Note: the PDK is modified. The flow below ran on IHP SG13G2 with a modified .lib file, in which the cells' delays, pin capacitances and power were randomly rescaled. The results are therefore not those of the original IHP SG13G2. The other PDK files (.lef, .gds, wire RC) are unchanged.

--- src/rtl/seg7_scan_driver.sv ---
// 4-digit multiplexed seven-segment driver; outputs registered, one clock behind state.
// No backpressure: free-running scan, digits snapshotted only at LOAD and frame wrap.
module seg7_scan_driver #(
  parameter int REFRESH_DIV    = 50000,
  parameter bit BLANK_LEADING  = 1'b1,
  parameter bit ACTIVE_LOW_SEG = 1'b1
) (
  input  logic       clk,
  input  logic       rst_n,
  input  logic       enable,
  input  logic [3:0] d0,
  input  logic [3:0] d1,
  input  logic [3:0] d2,
  input  logic [3:0] d3,
  output logic [3:0] an,
  output logic [6:0] seg,
  output logic       frame_done
);

  typedef enum logic [1:0] {OFF, LOAD, SCAN} state_t;

  localparam int            PW      = (REFRESH_DIV > 1) ? $clog2(REFRESH_DIV) : 1;
  localparam logic [PW-1:0] TERM    = PW'(REFRESH_DIV - 1);
  localparam logic [6:0]    SEG_OFF = ACTIVE_LOW_SEG ? 7'h7F : 7'h00;

  state_t          state_q, state_d;
  logic [PW-1:0]   pres_q, pres_d;
  logic [1:0]      idx_q, idx_d;
  logic [3:0][3:0] hold_q, hold_d;
  logic [3:0]      an_q, an_d;
  logic [6:0]      seg_q, seg_d;
  logic            fd_q, fd_d;
  logic            blank;

  // Active-high {g,f,e,d,c,b,a}; anything above 9 shows a dash.
  function automatic logic [6:0] decode(input logic [3:0] v);
    case (v)
      4'd0:    decode = 7'h3F;
      4'd1:    decode = 7'h06;
      4'd2:    decode = 7'h5B;
      4'd3:    decode = 7'h4F;
      4'd4:    decode = 7'h66;
      4'd5:    decode = 7'h6D;
      4'd6:    decode = 7'h7D;
      4'd7:    decode = 7'h07;
      4'd8:    decode = 7'h7F;
      4'd9:    decode = 7'h6F;
      default: decode = 7'h40;
    endcase
  endfunction

  always_comb begin
    state_d = state_q;
    pres_d  = pres_q;
    idx_d   = idx_q;
    hold_d  = hold_q;
    fd_d    = 1'b0;
    an_d    = 4'hF;
    seg_d   = SEG_OFF;
    blank   = 1'b0;

    case (state_q)
      OFF: begin
        if (enable) state_d = LOAD;
      end
      LOAD: begin
        hold_d  = {d3, d2, d1, d0};
        idx_d   = 2'd0;
        pres_d  = '0;
        state_d = SCAN;
      end
      SCAN: begin
        if (!enable) begin
          state_d = OFF;
        end else if (pres_q == TERM) begin
          pres_d = '0;
          idx_d  = idx_q + 2'd1;
          // Frame wrap: take the next snapshot so a frame never mixes old and new digits.
          if (idx_q == 2'd3) begin
            hold_d = {d3, d2, d1, d0};
            fd_d   = 1'b1;
          end
        end else begin
          pres_d = pres_q + 1'b1;
        end
      end
      default: state_d = OFF;
    endcase

    if (state_q == SCAN) begin
      blank = BLANK_LEADING && idx_q[0] && (hold_q[idx_q] == 4'd0);
      if (!blank) begin
        an_d  = ~(4'b0001 << idx_q);
        seg_d = decode(hold_q[idx_q]) ^ {7{ACTIVE_LOW_SEG}};
      end
    end
  end

  always_ff @(posedge clk or negedge rst_n) begin
    if (!rst_n) begin
      state_q <= OFF;
      pres_q  <= '0;
      idx_q   <= 2'd0;
      hold_q  <= '0;
      an_q    <= 4'hF;
      seg_q   <= SEG_OFF;
      fd_q    <= 1'b0;
    end else begin
      state_q <= state_d;
      pres_q  <= pres_d;
      idx_q   <= idx_d;
      hold_q  <= hold_d;
      an_q    <= an_d;
      seg_q   <= seg_d;
      fd_q    <= fd_d;
    end
  end

  assign an         = an_q;
  assign seg        = seg_q;
  assign frame_done = fd_q;

endmodule

--- config.mk ---
export PLATFORM = ihp-sg13g2
export DESIGN_NAME = seg7_scan_driver
export DESIGN_NICKNAME = d
export VERILOG_FILES = /design/src/rtl/seg7_scan_driver.sv
export SDC_FILE = /design/constraint.sdc
export NUM_CORES = 1
export LEC_CHECK = 0
export BUFFER_PORTS_ARGS = -buffer_cell sg13g2_buf_2
export CAP_MARGIN = 30
export CORE_UTILIZATION = 60
export CTS_BUF_LIST = sg13g2_buf_4
export DETAILED_ROUTE_END_ITERATION = 7
export LIB_FILES = /design/modified/sg13g2_stdcell_typ_1p20V_25C.lib
export PLACE_DENSITY_LB_ADDON = 0.1
export SLEW_MARGIN = 20
export SYNTH_ARGS = -nofsm -noshare
export SYNTH_HDL_FRONTEND = slang
export SYNTH_SLANG_ARGS = --single-unit
--- constraint.sdc ---
create_clock -name clk -period 3.15 [get_ports clk]
set_input_delay 0.1575 -clock clk [delete_from_list [all_inputs] [get_ports clk]]
set_output_delay 0.1575 -clock clk [all_outputs]
set_load 0.005 [all_outputs]
--- ihp-sg13g2_excerpts/config.mk ---
# Excerpt of ihp-sg13g2/config.mk
# A value set with ?= is a default, which the design's own settings replace.
export DONT_USE_CELLS += \
sg13g2_lgcp_1 \
sg13g2_sighold \
sg13g2_slgcp_1 \
sg13g2_dfrbp_2
export CORE_MARGIN ?= 17.5
export PLACE_DENSITY ?= 0.65
export MIN_ROUTING_LAYER    ?= Metal2
export MAX_ROUTING_LAYER    ?= Metal5
--- ihp-sg13g2_excerpts/tech.lef ---
# Excerpt of ihp-sg13g2/lef/sg13g2_tech.lef
LAYER Metal1
  TYPE ROUTING ;
  DIRECTION HORIZONTAL ;
  PITCH 0.42 ;
  WIDTH 0.16 ;
END Metal1
LAYER Metal2
  TYPE ROUTING ;
  DIRECTION VERTICAL ;
  PITCH 0.48 ;
  WIDTH 0.20 ;
END Metal2
LAYER Metal3
  TYPE ROUTING ;
  DIRECTION HORIZONTAL ;
  PITCH 0.42 ;
  WIDTH 0.20 ;
END Metal3
LAYER Metal4
  TYPE ROUTING ;
  DIRECTION VERTICAL ;
  PITCH 0.48 ;
  WIDTH 0.20 ;
END Metal4
LAYER Metal5
  TYPE ROUTING ;
  DIRECTION HORIZONTAL ;
  PITCH 0.42 ;
  WIDTH 0.20 ;
END Metal5
# Excerpt of ihp-sg13g2/lef/sg13g2_stdcell.lef
SITE CoreSite
  CLASS CORE ;
  SIZE 0.48 BY 3.78 ;
END CoreSite
--- ihp-sg13g2_excerpts/setRC.tcl ---
# Excerpt of ihp-sg13g2/setRC.tcl
# Resistance in kohm and capacitance in pF, per um of wire. Final timing uses extracted values instead.
set_layer_rc -layer Metal2 -resistance 2.53519E-03 -capacitance 1.69121E-04
set_layer_rc -layer Metal3 -resistance 1.54329E-03 -capacitance 1.82832E-04
set_layer_rc -layer Metal4 -resistance 6.31424E-04 -capacitance 1.66454E-04
set_layer_rc -layer Metal5 -resistance 6.84051E-04 -capacitance 8.57431E-05
set_wire_rc -signal -resistance 2.07259E-03 -capacitance 1.73072E-04
set_wire_rc -clock -resistance 2.48603E-03 -capacitance 1.44812E-04
--- ihp-sg13g2_excerpts/modified/cells.lib ---
/* modified .lib (not the original values) */
/* An excerpt, not the whole library; the values are the modified ones that the flow read. Cells:
   for some kinds of gate, the type with the most instances after synthesis. Some cells of the worst
   setup path after layout are included. Delay tables are given for some arcs of that path, cut to
   the rows and columns near its slews and loads. Of an arc's conditions, only those that set its
   delay on the path are kept. Further tables are examples, with their first few index points only.
   Everything else is left out. */
/* /design/modified/sg13g2_stdcell_typ_1p20V_25C.lib (modified) */
library (sg13g2_stdcell_typ_1p20V_25C) {
  delay_model : table_lookup;
  capacitive_load_unit (1,pf);
  leakage_power_unit : "1pW";
  time_unit : "1ns";
  voltage_unit : "1V";
  nom_voltage : 1.2;
  power_lut_template (POWER_7x7ds1) {
    variable_1 : input_transition_time;
    variable_2 : total_output_net_capacitance;
  }
  lu_table_template (TIMING_DELAY_7x7ds1) {
    variable_1 : input_net_transition;
    variable_2 : total_output_net_capacitance;
  }
  power_lut_template (passive_POWER_7x1ds1) {
    variable_1 : input_transition_time;
  }
  cell (sg13g2_a21oi_1) {
    area : 9.072;
    cell_leakage_power : 120.201;
    pin (Y) {
      direction : "output";
      function : "!((A1*A2)+B1)";
      max_capacitance : 0.3;
      timing () {
        related_pin : "A1";
        timing_sense : negative_unate;
        timing_type : combinational;
        cell_rise (TIMING_DELAY_7x7ds1) {
          index_1 ("0.0186, 0.0966, 0.174");
          index_2 ("0.001, 0.0234, 0.039");
          values ( \
            "0.0914749, 0.348471, 0.524035", \
            "0.141663, 0.411766, 0.588157", \
            "0.169136, 0.464981, 0.643617" \
          );
        }
      }
    }
    pin (A1) {
      direction : "input";
      capacitance : 0.00271253;
    }
    pin (A2) {
      direction : "input";
      capacitance : 0.00274454;
    }
    pin (B1) {
      direction : "input";
      capacitance : 0.00259046;
    }
  }
  cell (sg13g2_and3_1) {
    area : 12.7008;
    cell_leakage_power : 246.392;
    pin (X) {
      direction : "output";
      function : "(A*B*C)";
      max_capacitance : 0.3;
      timing () {
        related_pin : "A";
        timing_sense : positive_unate;
        timing_type : combinational;
        cell_rise (TIMING_DELAY_7x7ds1) {
          index_1 ("0.0186, 0.0966, 0.174");
          index_2 ("0.001, 0.0234, 0.039");
          values ( \
            "0.137548, 0.253227, 0.320491", \
            "0.186201, 0.302662, 0.370366", \
            "0.221619, 0.340428, 0.408166" \
          );
        }
      }
    }
    pin (A) {
      direction : "input";
      capacitance : 0.00218072;
    }
    pin (B) {
      direction : "input";
      capacitance : 0.00216239;
    }
    pin (C) {
      direction : "input";
      capacitance : 0.00216933;
    }
  }
  cell (sg13g2_buf_1) {
    area : 7.2576;
    cell_leakage_power : 94.8726;
    pin (X) {
      direction : "output";
      function : "A";
      max_capacitance : 0.3;
      timing () {
        related_pin : "A";
        timing_sense : positive_unate;
        timing_type : combinational;
        cell_fall (TIMING_DELAY_7x7ds1) {
          index_1 ("0.0966, 0.174, 0.3294");
          index_2 ("0.0234, 0.039, 0.0648, 0.108");
          values ( \
            "0.257266, 0.320524, 0.42449, 0.598232", \
            "0.29587, 0.359325, 0.463568, 0.637239", \
            "0.352206, 0.415489, 0.519848, 0.693578" \
          );
        }
      }
    }
    pin (A) {
      direction : "input";
      capacitance : 0.00162964;
    }
  }
  cell (sg13g2_dfrbpq_1) {
    area : 48.9888;
    cell_leakage_power : 714.722;
    pin (Q) {
      direction : "output";
      function : "IQ";
      max_capacitance : 0.3;
      timing () {
        related_pin : "CLK";
        timing_sense : non_unate;
        timing_type : rising_edge;
        cell_rise (TIMING_DELAY_7x7ds1) {
          index_1 ("0.0186, 0.0966, 0.174");
          index_2 ("0.0234, 0.039");
          values ( \
            "0.288023, 0.344334", \
            "0.337613, 0.394074", \
            "0.370825, 0.427272" \
          );
        }
      }
    }
    pin (CLK) {
      direction : "input";
      capacitance : 0.00279738;
      internal_power () {
        rise_power (passive_POWER_7x1ds1) {
          index_1 ("0.0186, 0.0966, 0.174");
          values ( \
            "0.0163493, 0.0157775, 0.0158166" \
          );
        }
      }
    }
    pin (D) {
      direction : "input";
      capacitance : 0.00143382;
    }
    pin (RESET_B) {
      direction : "input";
      capacitance : 0.00513753;
    }
    ff (IQ,IQN) {
      clear : "RESET_B'";
      clocked_on : "CLK";
      next_state : "D";
    }
  }
  cell (sg13g2_inv_1) {
    area : 5.4432;
    cell_leakage_power : 95.1348;
    pin (Y) {
      direction : "output";
      function : "!(A)";
      max_capacitance : 0.3;
      timing () {
        related_pin : "A";
        timing_sense : negative_unate;
        timing_type : combinational;
        cell_rise (TIMING_DELAY_7x7ds1) {
          index_1 ("0.0186, 0.0966, 0.174");
          index_2 ("0.001, 0.0234");
          values ( \
            "0.0353713, 0.146023", \
            "0.0685134, 0.219092", \
            "0.08507, 0.276972" \
          );
        }
      }
    }
    pin (A) {
      direction : "input";
      capacitance : 0.00286745;
    }
  }
  cell (sg13g2_mux2_1) {
    area : 18.144;
    cell_leakage_power : 307.924;
    pin (X) {
      direction : "output";
      function : "(!S*A0)+(S*A1)";
      max_capacitance : 0.3;
      timing () {
        related_pin : "S";
        timing_sense : negative_unate;
        timing_type : combinational;
        when : "(A0 * !A1)";
        cell_rise (TIMING_DELAY_7x7ds1) {
          index_1 ("0.174, 0.3294");
          index_2 ("0.001, 0.0234, 0.039");
          values ( \
            "0.279795, 0.394173, 0.466143", \
            "0.328297, 0.442781, 0.514853" \
          );
        }
      }
      internal_power () {
        related_pin : "S";
        rise_power (POWER_7x7ds1) {
          index_1 ("0.0186, 0.0966");
          index_2 ("0.001, 0.0234, 0.039");
          values ( \
            "0.00825986, 0.00860621, 0.00863123", \
            "0.00817674, 0.00850552, 0.00855867" \
          );
        }
      }
    }
    pin (A0) {
      direction : "input";
      capacitance : 0.00261372;
    }
    pin (A1) {
      direction : "input";
      capacitance : 0.00271153;
    }
    pin (S) {
      direction : "input";
      capacitance : 0.00474729;
    }
  }
  cell (sg13g2_nand3_1) {
    area : 9.072;
    cell_leakage_power : 87.1848;
    pin (Y) {
      direction : "output";
      function : "!(A*B*C)";
      max_capacitance : 0.3;
    }
    pin (A) {
      direction : "input";
      capacitance : 0.00299496;
    }
    pin (B) {
      direction : "input";
      capacitance : 0.00312987;
    }
    pin (C) {
      direction : "input";
      capacitance : 0.00309834;
    }
  }
  cell (sg13g2_nand3b_1) {
    area : 12.7008;
    pin (Y) {
      direction : "output";
      function : "!(!A_N*B*C)";
      max_capacitance : 0.3;
      timing () {
        related_pin : "B";
        timing_sense : negative_unate;
        timing_type : combinational;
        cell_fall (TIMING_DELAY_7x7ds1) {
          index_1 ("0.0966, 0.174");
          index_2 ("0.0234, 0.039");
          values ( \
            "0.250792, 0.354897", \
            "0.285314, 0.391338" \
          );
        }
      }
    }
    pin (A_N) {
      direction : "input";
      capacitance : 0.00231146;
    }
    pin (B) {
      direction : "input";
      capacitance : 0.00309201;
    }
    pin (C) {
      direction : "input";
      capacitance : 0.00310943;
    }
  }
  cell (sg13g2_nor2_1) {
    area : 7.2576;
    cell_leakage_power : 106.971;
    pin (Y) {
      direction : "output";
      function : "!(A+B)";
      max_capacitance : 0.3;
      timing () {
        related_pin : "A";
        timing_sense : negative_unate;
        timing_type : combinational;
        cell_fall (TIMING_DELAY_7x7ds1) {
          index_1 ("0.0966, 0.174, 0.3294, 0.6408");
          index_2 ("0.0234, 0.039, 0.0648");
          values ( \
            "0.188568, 0.245449, 0.334232", \
            "0.242727, 0.309138, 0.405546", \
            "0.324436, 0.409004, 0.525979", \
            "0.444592, 0.559627, 0.71298" \
          );
        }
      }
      internal_power () {
        related_pin : "B";
        rise_power (POWER_7x7ds1) {
          index_1 ("0.0186, 0.0966");
          index_2 ("0.001, 0.0234, 0.039");
          values ( \
            "0.00309172, 0.00367, 0.00367347", \
            "0.00297626, 0.00331942, 0.00336858" \
          );
        }
      }
    }
    pin (A) {
      direction : "input";
      capacitance : 0.00249336;
    }
    pin (B) {
      direction : "input";
      capacitance : 0.00239363;
    }
  }
  cell (sg13g2_o21ai_1) {
    area : 9.072;
    cell_leakage_power : 178.562;
    pin (Y) {
      direction : "output";
      function : "!((A1+A2)*B1)";
      max_capacitance : 0.3;
      timing () {
        related_pin : "A1";
        timing_sense : negative_unate;
        timing_type : combinational;
        cell_rise (TIMING_DELAY_7x7ds1) {
          index_1 ("0.0186, 0.0966, 0.174");
          index_2 ("0.001, 0.0234, 0.039");
          values ( \
            "0.114299, 0.382402, 0.565983", \
            "0.163046, 0.437815, 0.621879", \
            "0.194742, 0.485238, 0.669976" \
          );
        }
      }
    }
    pin (A1) {
      direction : "input";
      capacitance : 0.00236009;
    }
    pin (A2) {
      direction : "input";
      capacitance : 0.00233842;
    }
    pin (B1) {
      direction : "input";
      capacitance : 0.00224674;
    }
  }
  cell (sg13g2_or2_1) {
    area : 9.072;
    cell_leakage_power : 195.321;
    pin (X) {
      direction : "output";
      function : "(A+B)";
      max_capacitance : 0.3;
      timing () {
        related_pin : "B";
        timing_sense : positive_unate;
        timing_type : combinational;
        cell_fall (TIMING_DELAY_7x7ds1) {
          index_1 ("0.174, 0.3294");
          index_2 ("0.001, 0.0234");
          values ( \
            "0.265819, 0.39275", \
            "0.328316, 0.460952" \
          );
        }
      }
    }
    pin (A) {
      direction : "input";
      capacitance : 0.00214781;
    }
    pin (B) {
      direction : "input";
      capacitance : 0.00199849;
    }
  }
  cell (sg13g2_xor2_1) {
    area : 14.5152;
    cell_leakage_power : 243.958;
    pin (X) {
      direction : "output";
      function : "(A^B)";
      max_capacitance : 0.3;
      timing () {
        related_pin : "A";
        timing_sense : non_unate;
        timing_type : combinational;
        cell_rise (TIMING_DELAY_7x7ds1) {
          index_1 ("0.0186, 0.0966");
          index_2 ("0.001, 0.0234, 0.039");
          values ( \
            "0.0804549, 0.261214, 0.385015", \
            "0.119655, 0.306561, 0.430765" \
          );
        }
      }
    }
    pin (A) {
      direction : "input";
      capacitance : 0.00597508;
    }
    pin (B) {
      direction : "input";
      capacitance : 0.00534103;
    }
  }
}
The following results are with the modified .lib, not the original.
**The excerpt's cells in the synthesized netlist**

Instances and area:

| library cell | count | total area (µm²) |
|---|---|---|
| dfrbpq_1 | 48 | 2,351.5 |
| nor2_1 | 25 | 181.4 |
| mux2_1 | 21 | 381.0 |
| inv_1 | 19 | 103.4 |
| nand3_1 | 9 | 81.6 |
| o21ai_1 | 9 | 81.6 |
| xor2_1 | 7 | 101.6 |
| a21oi_1 | 6 | 54.4 |
| and3_1 | 3 | 38.1 |
| or2_1 | 3 | 27.2 |
| buf_1 | 3 | 21.8 |
| nand3b_1 | 2 | 25.4 |
| other types (15) | 58 | 731.1 |
| all cells | 213 | 4,180.3 |

**Worst setup path after layout, arc by arc**

With extracted wires. A load is pins plus wire; the timer also models wire resistance, so a delay can differ from the table's value at that load.

- Path kind: register to register
- Clock arrival at the launching flip-flop: 0.4264 ns

Arc by arc:

| library cell | timing arc | edge in and out | wire delay to the input (ns) | slew at the input (ns) | fanout | load capacitance (pF) | arc delay (ns) |
|---|---|---|---|---|---|---|---|
| dfrbpq_1 | CLK->Q | rise->rise | 0.0000 | 0.0772 | 8 | 0.0272 | 0.3390 |
| nand3b_1 | B->Y | rise->fall | 0.0002 | 0.1511 | 7 | 0.0255 | 0.2894 |
| or2_1 | B->X | fall->fall | 0.0002 | 0.2599 | 4 | 0.0173 | 0.3949 |
| nor4_2 | C->Y | fall->rise | 0.0002 | 0.1409 | 2 | 0.0053 | 0.2303 |
| nor2_1 | A->Y | rise->fall | 0.0000 | 0.1821 | 6 | 0.0322 | 0.2844 |
| buf_1 | A->X | fall->fall | 0.0004 | 0.2851 | 8 | 0.0503 | 0.4445 |
| mux2_1 | S->X | fall->rise | 0.0008 | 0.2922 | 1 | 0.0044 | 0.3340 |

- Arrival time: 2.7448 ns
- Required time: 3.4240 ns
- Path slack: 0.6791 ns

The following results are with the modified .lib, not the original.
==> impl_metrics.py <==
metrics = {
    "pwr": {
        "p_leak_uw": 0.198,
        "vdd_drop_max_mv": 4.03,
        "p_per_area_mw_per_mm2": 473,
    },
    "worst_setup_path": {
        "worstSetupPathType": "register to register",
        "cp.arrival_ps": 2740,
        "cpPeakStageDelay_ps": 440,
        "slowest_stage": "buf_1",
        "startpoint_type": "register",
        "r2r-end": "hold_q[1]",
        "rr_worst_depth": 6,
        "reg2reg_slack_ps": 680,
        "rr_startpoint": "state_q[1]",
        "critPathRequiredTime_ps": 3420,
        "crit_path_end_kind": "register",
        "crit_path_cell_trace": "nand3b_1 > or2_1 > nor4_2 > nor2_1 > buf_1 > mux2_1",
        "cp_max_fo": 8,
    },
    "cts": {
        "cts_resized": 0,
        "cts_made_buffers": 9,
        "cts.path.max_buffers": 2,
        "cts_setup_buffers": 0,
        "insertion_delay_ps": 430,
        "clkSinkCount": 48,
        "cts_tree": "done",
        "h-tree-depth": 3,
        "root_buffer": "buf_4",
        "clk_pin_slew_ps": 80,
    },
    "detailed_routing": {
        "routed_via_density": 6.04,
        "wirelength_metal2_microns": 3180,
        "dr_wl_metal4_microns": 83,
        "ant_nets": 0,
        "first_pass_iters": 4,
        "drt_iter0_drc": 70,
        "wirelength_microns": 5960,
        "drcViolationCount": 0,
        "route.vias.total": 1559,
        "metal3_length_microns": 2700,
        "wl_per_cell_microns": 23.1,
    },
    "timing": {
        "fin_crit_ps": 2470,
        "slew_headroom_pct": 75.2,
        "hold_ws_ps": 31.6,
        "drv_fanout": 0,
        "fin_worst_skew_ps": 6.44,
        "fmax_mhz": 405,
        "hold_viol": 0,
        "tns_ps": 0,
        "worstMarginPinSlew_ps": 622,
        "setup_viol": 0,
        "rsz0062_at_grt": "no",
        "slew_violations": 0,
        "period_share_pct": 78.4,
    },
    "synth": {
        "synth_area_leaders": "dfrbpq_1 56%, mux2_1 9.1%, nor2_1 4.3%, mux4_1 3.6%, inv_1 2.5%",
        "synth_area_leader_cell": "dfrbpq_1",
        "synth-seq-area-share_pct": 56.3,
        "yosysMostFrequentCell": "dfrbpq_1",
        "synthesis.nets": 232,
        "synth_area_per_cell_sq_um": 19.6,
        "yosys.area.top_type_share_pct": 56.3,
        "synth-main-ff-cell": "dfrbpq_1",
        "ys_ff_latch": 48,
        "synth_common_cells": "48 x dfrbpq_1, 25 x nor2_1, 21 x mux2_1, 19 x inv_1, 11 x nor3_1",
        "synth_area_sq_mm": 0.00418,
        "synthCells": 213,
        "yosysWarnings": 1,
        "synthDistinctLibCells": 27,
    },
    "floorplan": {
        "die_w_microns": 118,
        "die_h_microns": 118,
        "die_area_sq_mm": 0.0140,
        "initial_utilization_pct": 63.4,
        "io_pins": 31,
        "core_area_sq_mm": 0.00659,
        "n_tap_cell": 0,
        "fp-row-count": 21,
    },
    "global_routing": {
        "grtUsageTotal_pct": 6.24,
        "grt_pass1_wl_microns": 9630,
        "grt_max_degree": 9,
        "grt_pass1_vias": 1618,
        "antenna_found_initial": 0,
        "grt-ovfl-total": 0,
    },
    "status": {
        "status": "completed",
    },
    "place": {
        "gp_congestion": 0.558,
        "hpwl_microns": 4580,
        "port_buffers": 30,
    },
    "worst_hold_path": {
        "hp-start": "enable",
        "whs_endpoint": "state_q[0]",
        "worstHoldPathCells": 3,
        "hold_path.class": "input port to register",
    },
    "cells_and_area": {
        "diodes": 0,
        "fin_nets": 279,
        "fillers": 301,
        "syn_to_final_growth_pct": 9.90,
        "drive_gt1_share_pct": 15.5,
    },
    "job": {
        "cap_violations": 0,
    },
}
layout make-up:
type / count / area [sq um] / area share [%]
Timing Repair Buffer: 45 / 399 / 8.69
Multi-Input combinational cell: 137 / 1610 / 35.0
Sequential cell: 48 / 2350 / 51.2
Clock buffer: 9 / 131 / 2.84
Inverter: 19 / 103 / 2.25
logic make-up (layout without fill, tap and decap cells):
logic type,after synthesis,count (layout),synth area share [%]
AOI/OAI and AO/OA,21,21,4.99
xor gates and xnor gates,11,11,3.82
buffers and inverters,28,73,5.25
DFF,48,48,56.3
muxes,25,25,12.8
and+or+nand+nor,80,80,16.9
worst max-delay path: cells and delay by family (launching register included):
| kind | cells | cell delay [ps] |
|---|---|---|
| buffers and inverters | 1 | 440 |
| DFF | 1 | 340 |
| muxes | 1 | 330 |
| and+or+nand+nor | 4 | 1190 |
worst max path at each step:
stage | start | to | slack, ps | cells past startpoint
3_3_place_gp | state_q[1] | hold_q[2] | 820 | 6
4_1_cts | state_q[1] | hold_q[1] | 690 | 6
5_1_grt | state_q[1] | hold_q[5] | 440 | 6
3_5_place_dp | state_q[1] | hold_q[1] | 730 | 6
2_1_floorplan | state_q[1] | hold_q[0] | 1210 | 9
6_report | state_q[1] | hold_q[1] | 680 | 6
cells in the final DEF, fill, tap and decap left out:
master          n
a22oi_1         2
nor2_1         25
and2_1          2
buf_2          30
and3_1          3
xnor2_1         4
mux2_1         21
nor4_2          1
nand2b_1        5
nand3b_1        2
nand4_1         5
buf_4           9
or2_1           3
xor2_1          7
nor3_1         11
dlygate4sd3_1   2
dfrbpq_1       48
buf_1          13
a21oi_1         6
nand2_1         8
o21ai_1         9
nand3_1         9
nor4_1          1
mux4_1          4
nor2b_1         5
inv_1          19
a21o_1          4
per-stage QoR:
step                total power (uW)  utilization (%)  cells  setup WS (ps)  area, sq um
floorplan                       1900                -    213           1210         4180
global placement                1960             67.2    247            822         4430
detailed placement              1980             67.2    247            726         4430
CTS                             2180             69.2    256            694         4560
global route                    2250             69.7    258            436         4590
finish                          2170             69.7    258            679         4590
routing by layer:
layer / global-route usage (%) / vias to the layer above / part of all wire, %
Metal1: - / 858 / -
Metal5: 0 / - / 0
Metal3: 9.96 / 17 / 45
Metal2: 15.7 / 684 / 53
Metal4: 0 / 0 / 1.4
state kept, by name, summed over array words and instances (netlist names):
register	flops
hold_q	16
pres_q	16
seg	7
an	4
idx_q	2
state_q	2
frame_done	1
power by group:
part	switching (uW)	total (uW)	internal (uW)
Sequential	56.8	1600	1540
Clock	116	216	99.9
Combinational	158	358	200
Total	332	2170	1840
timing repair:
action                                 in CTS  in global routing
hold buffers                                0                  2
endpoints found under the hold margin       0                  2
setup endpoints to repair                   0                  0
No activity file was read; power rests on OpenSTA's default activity.
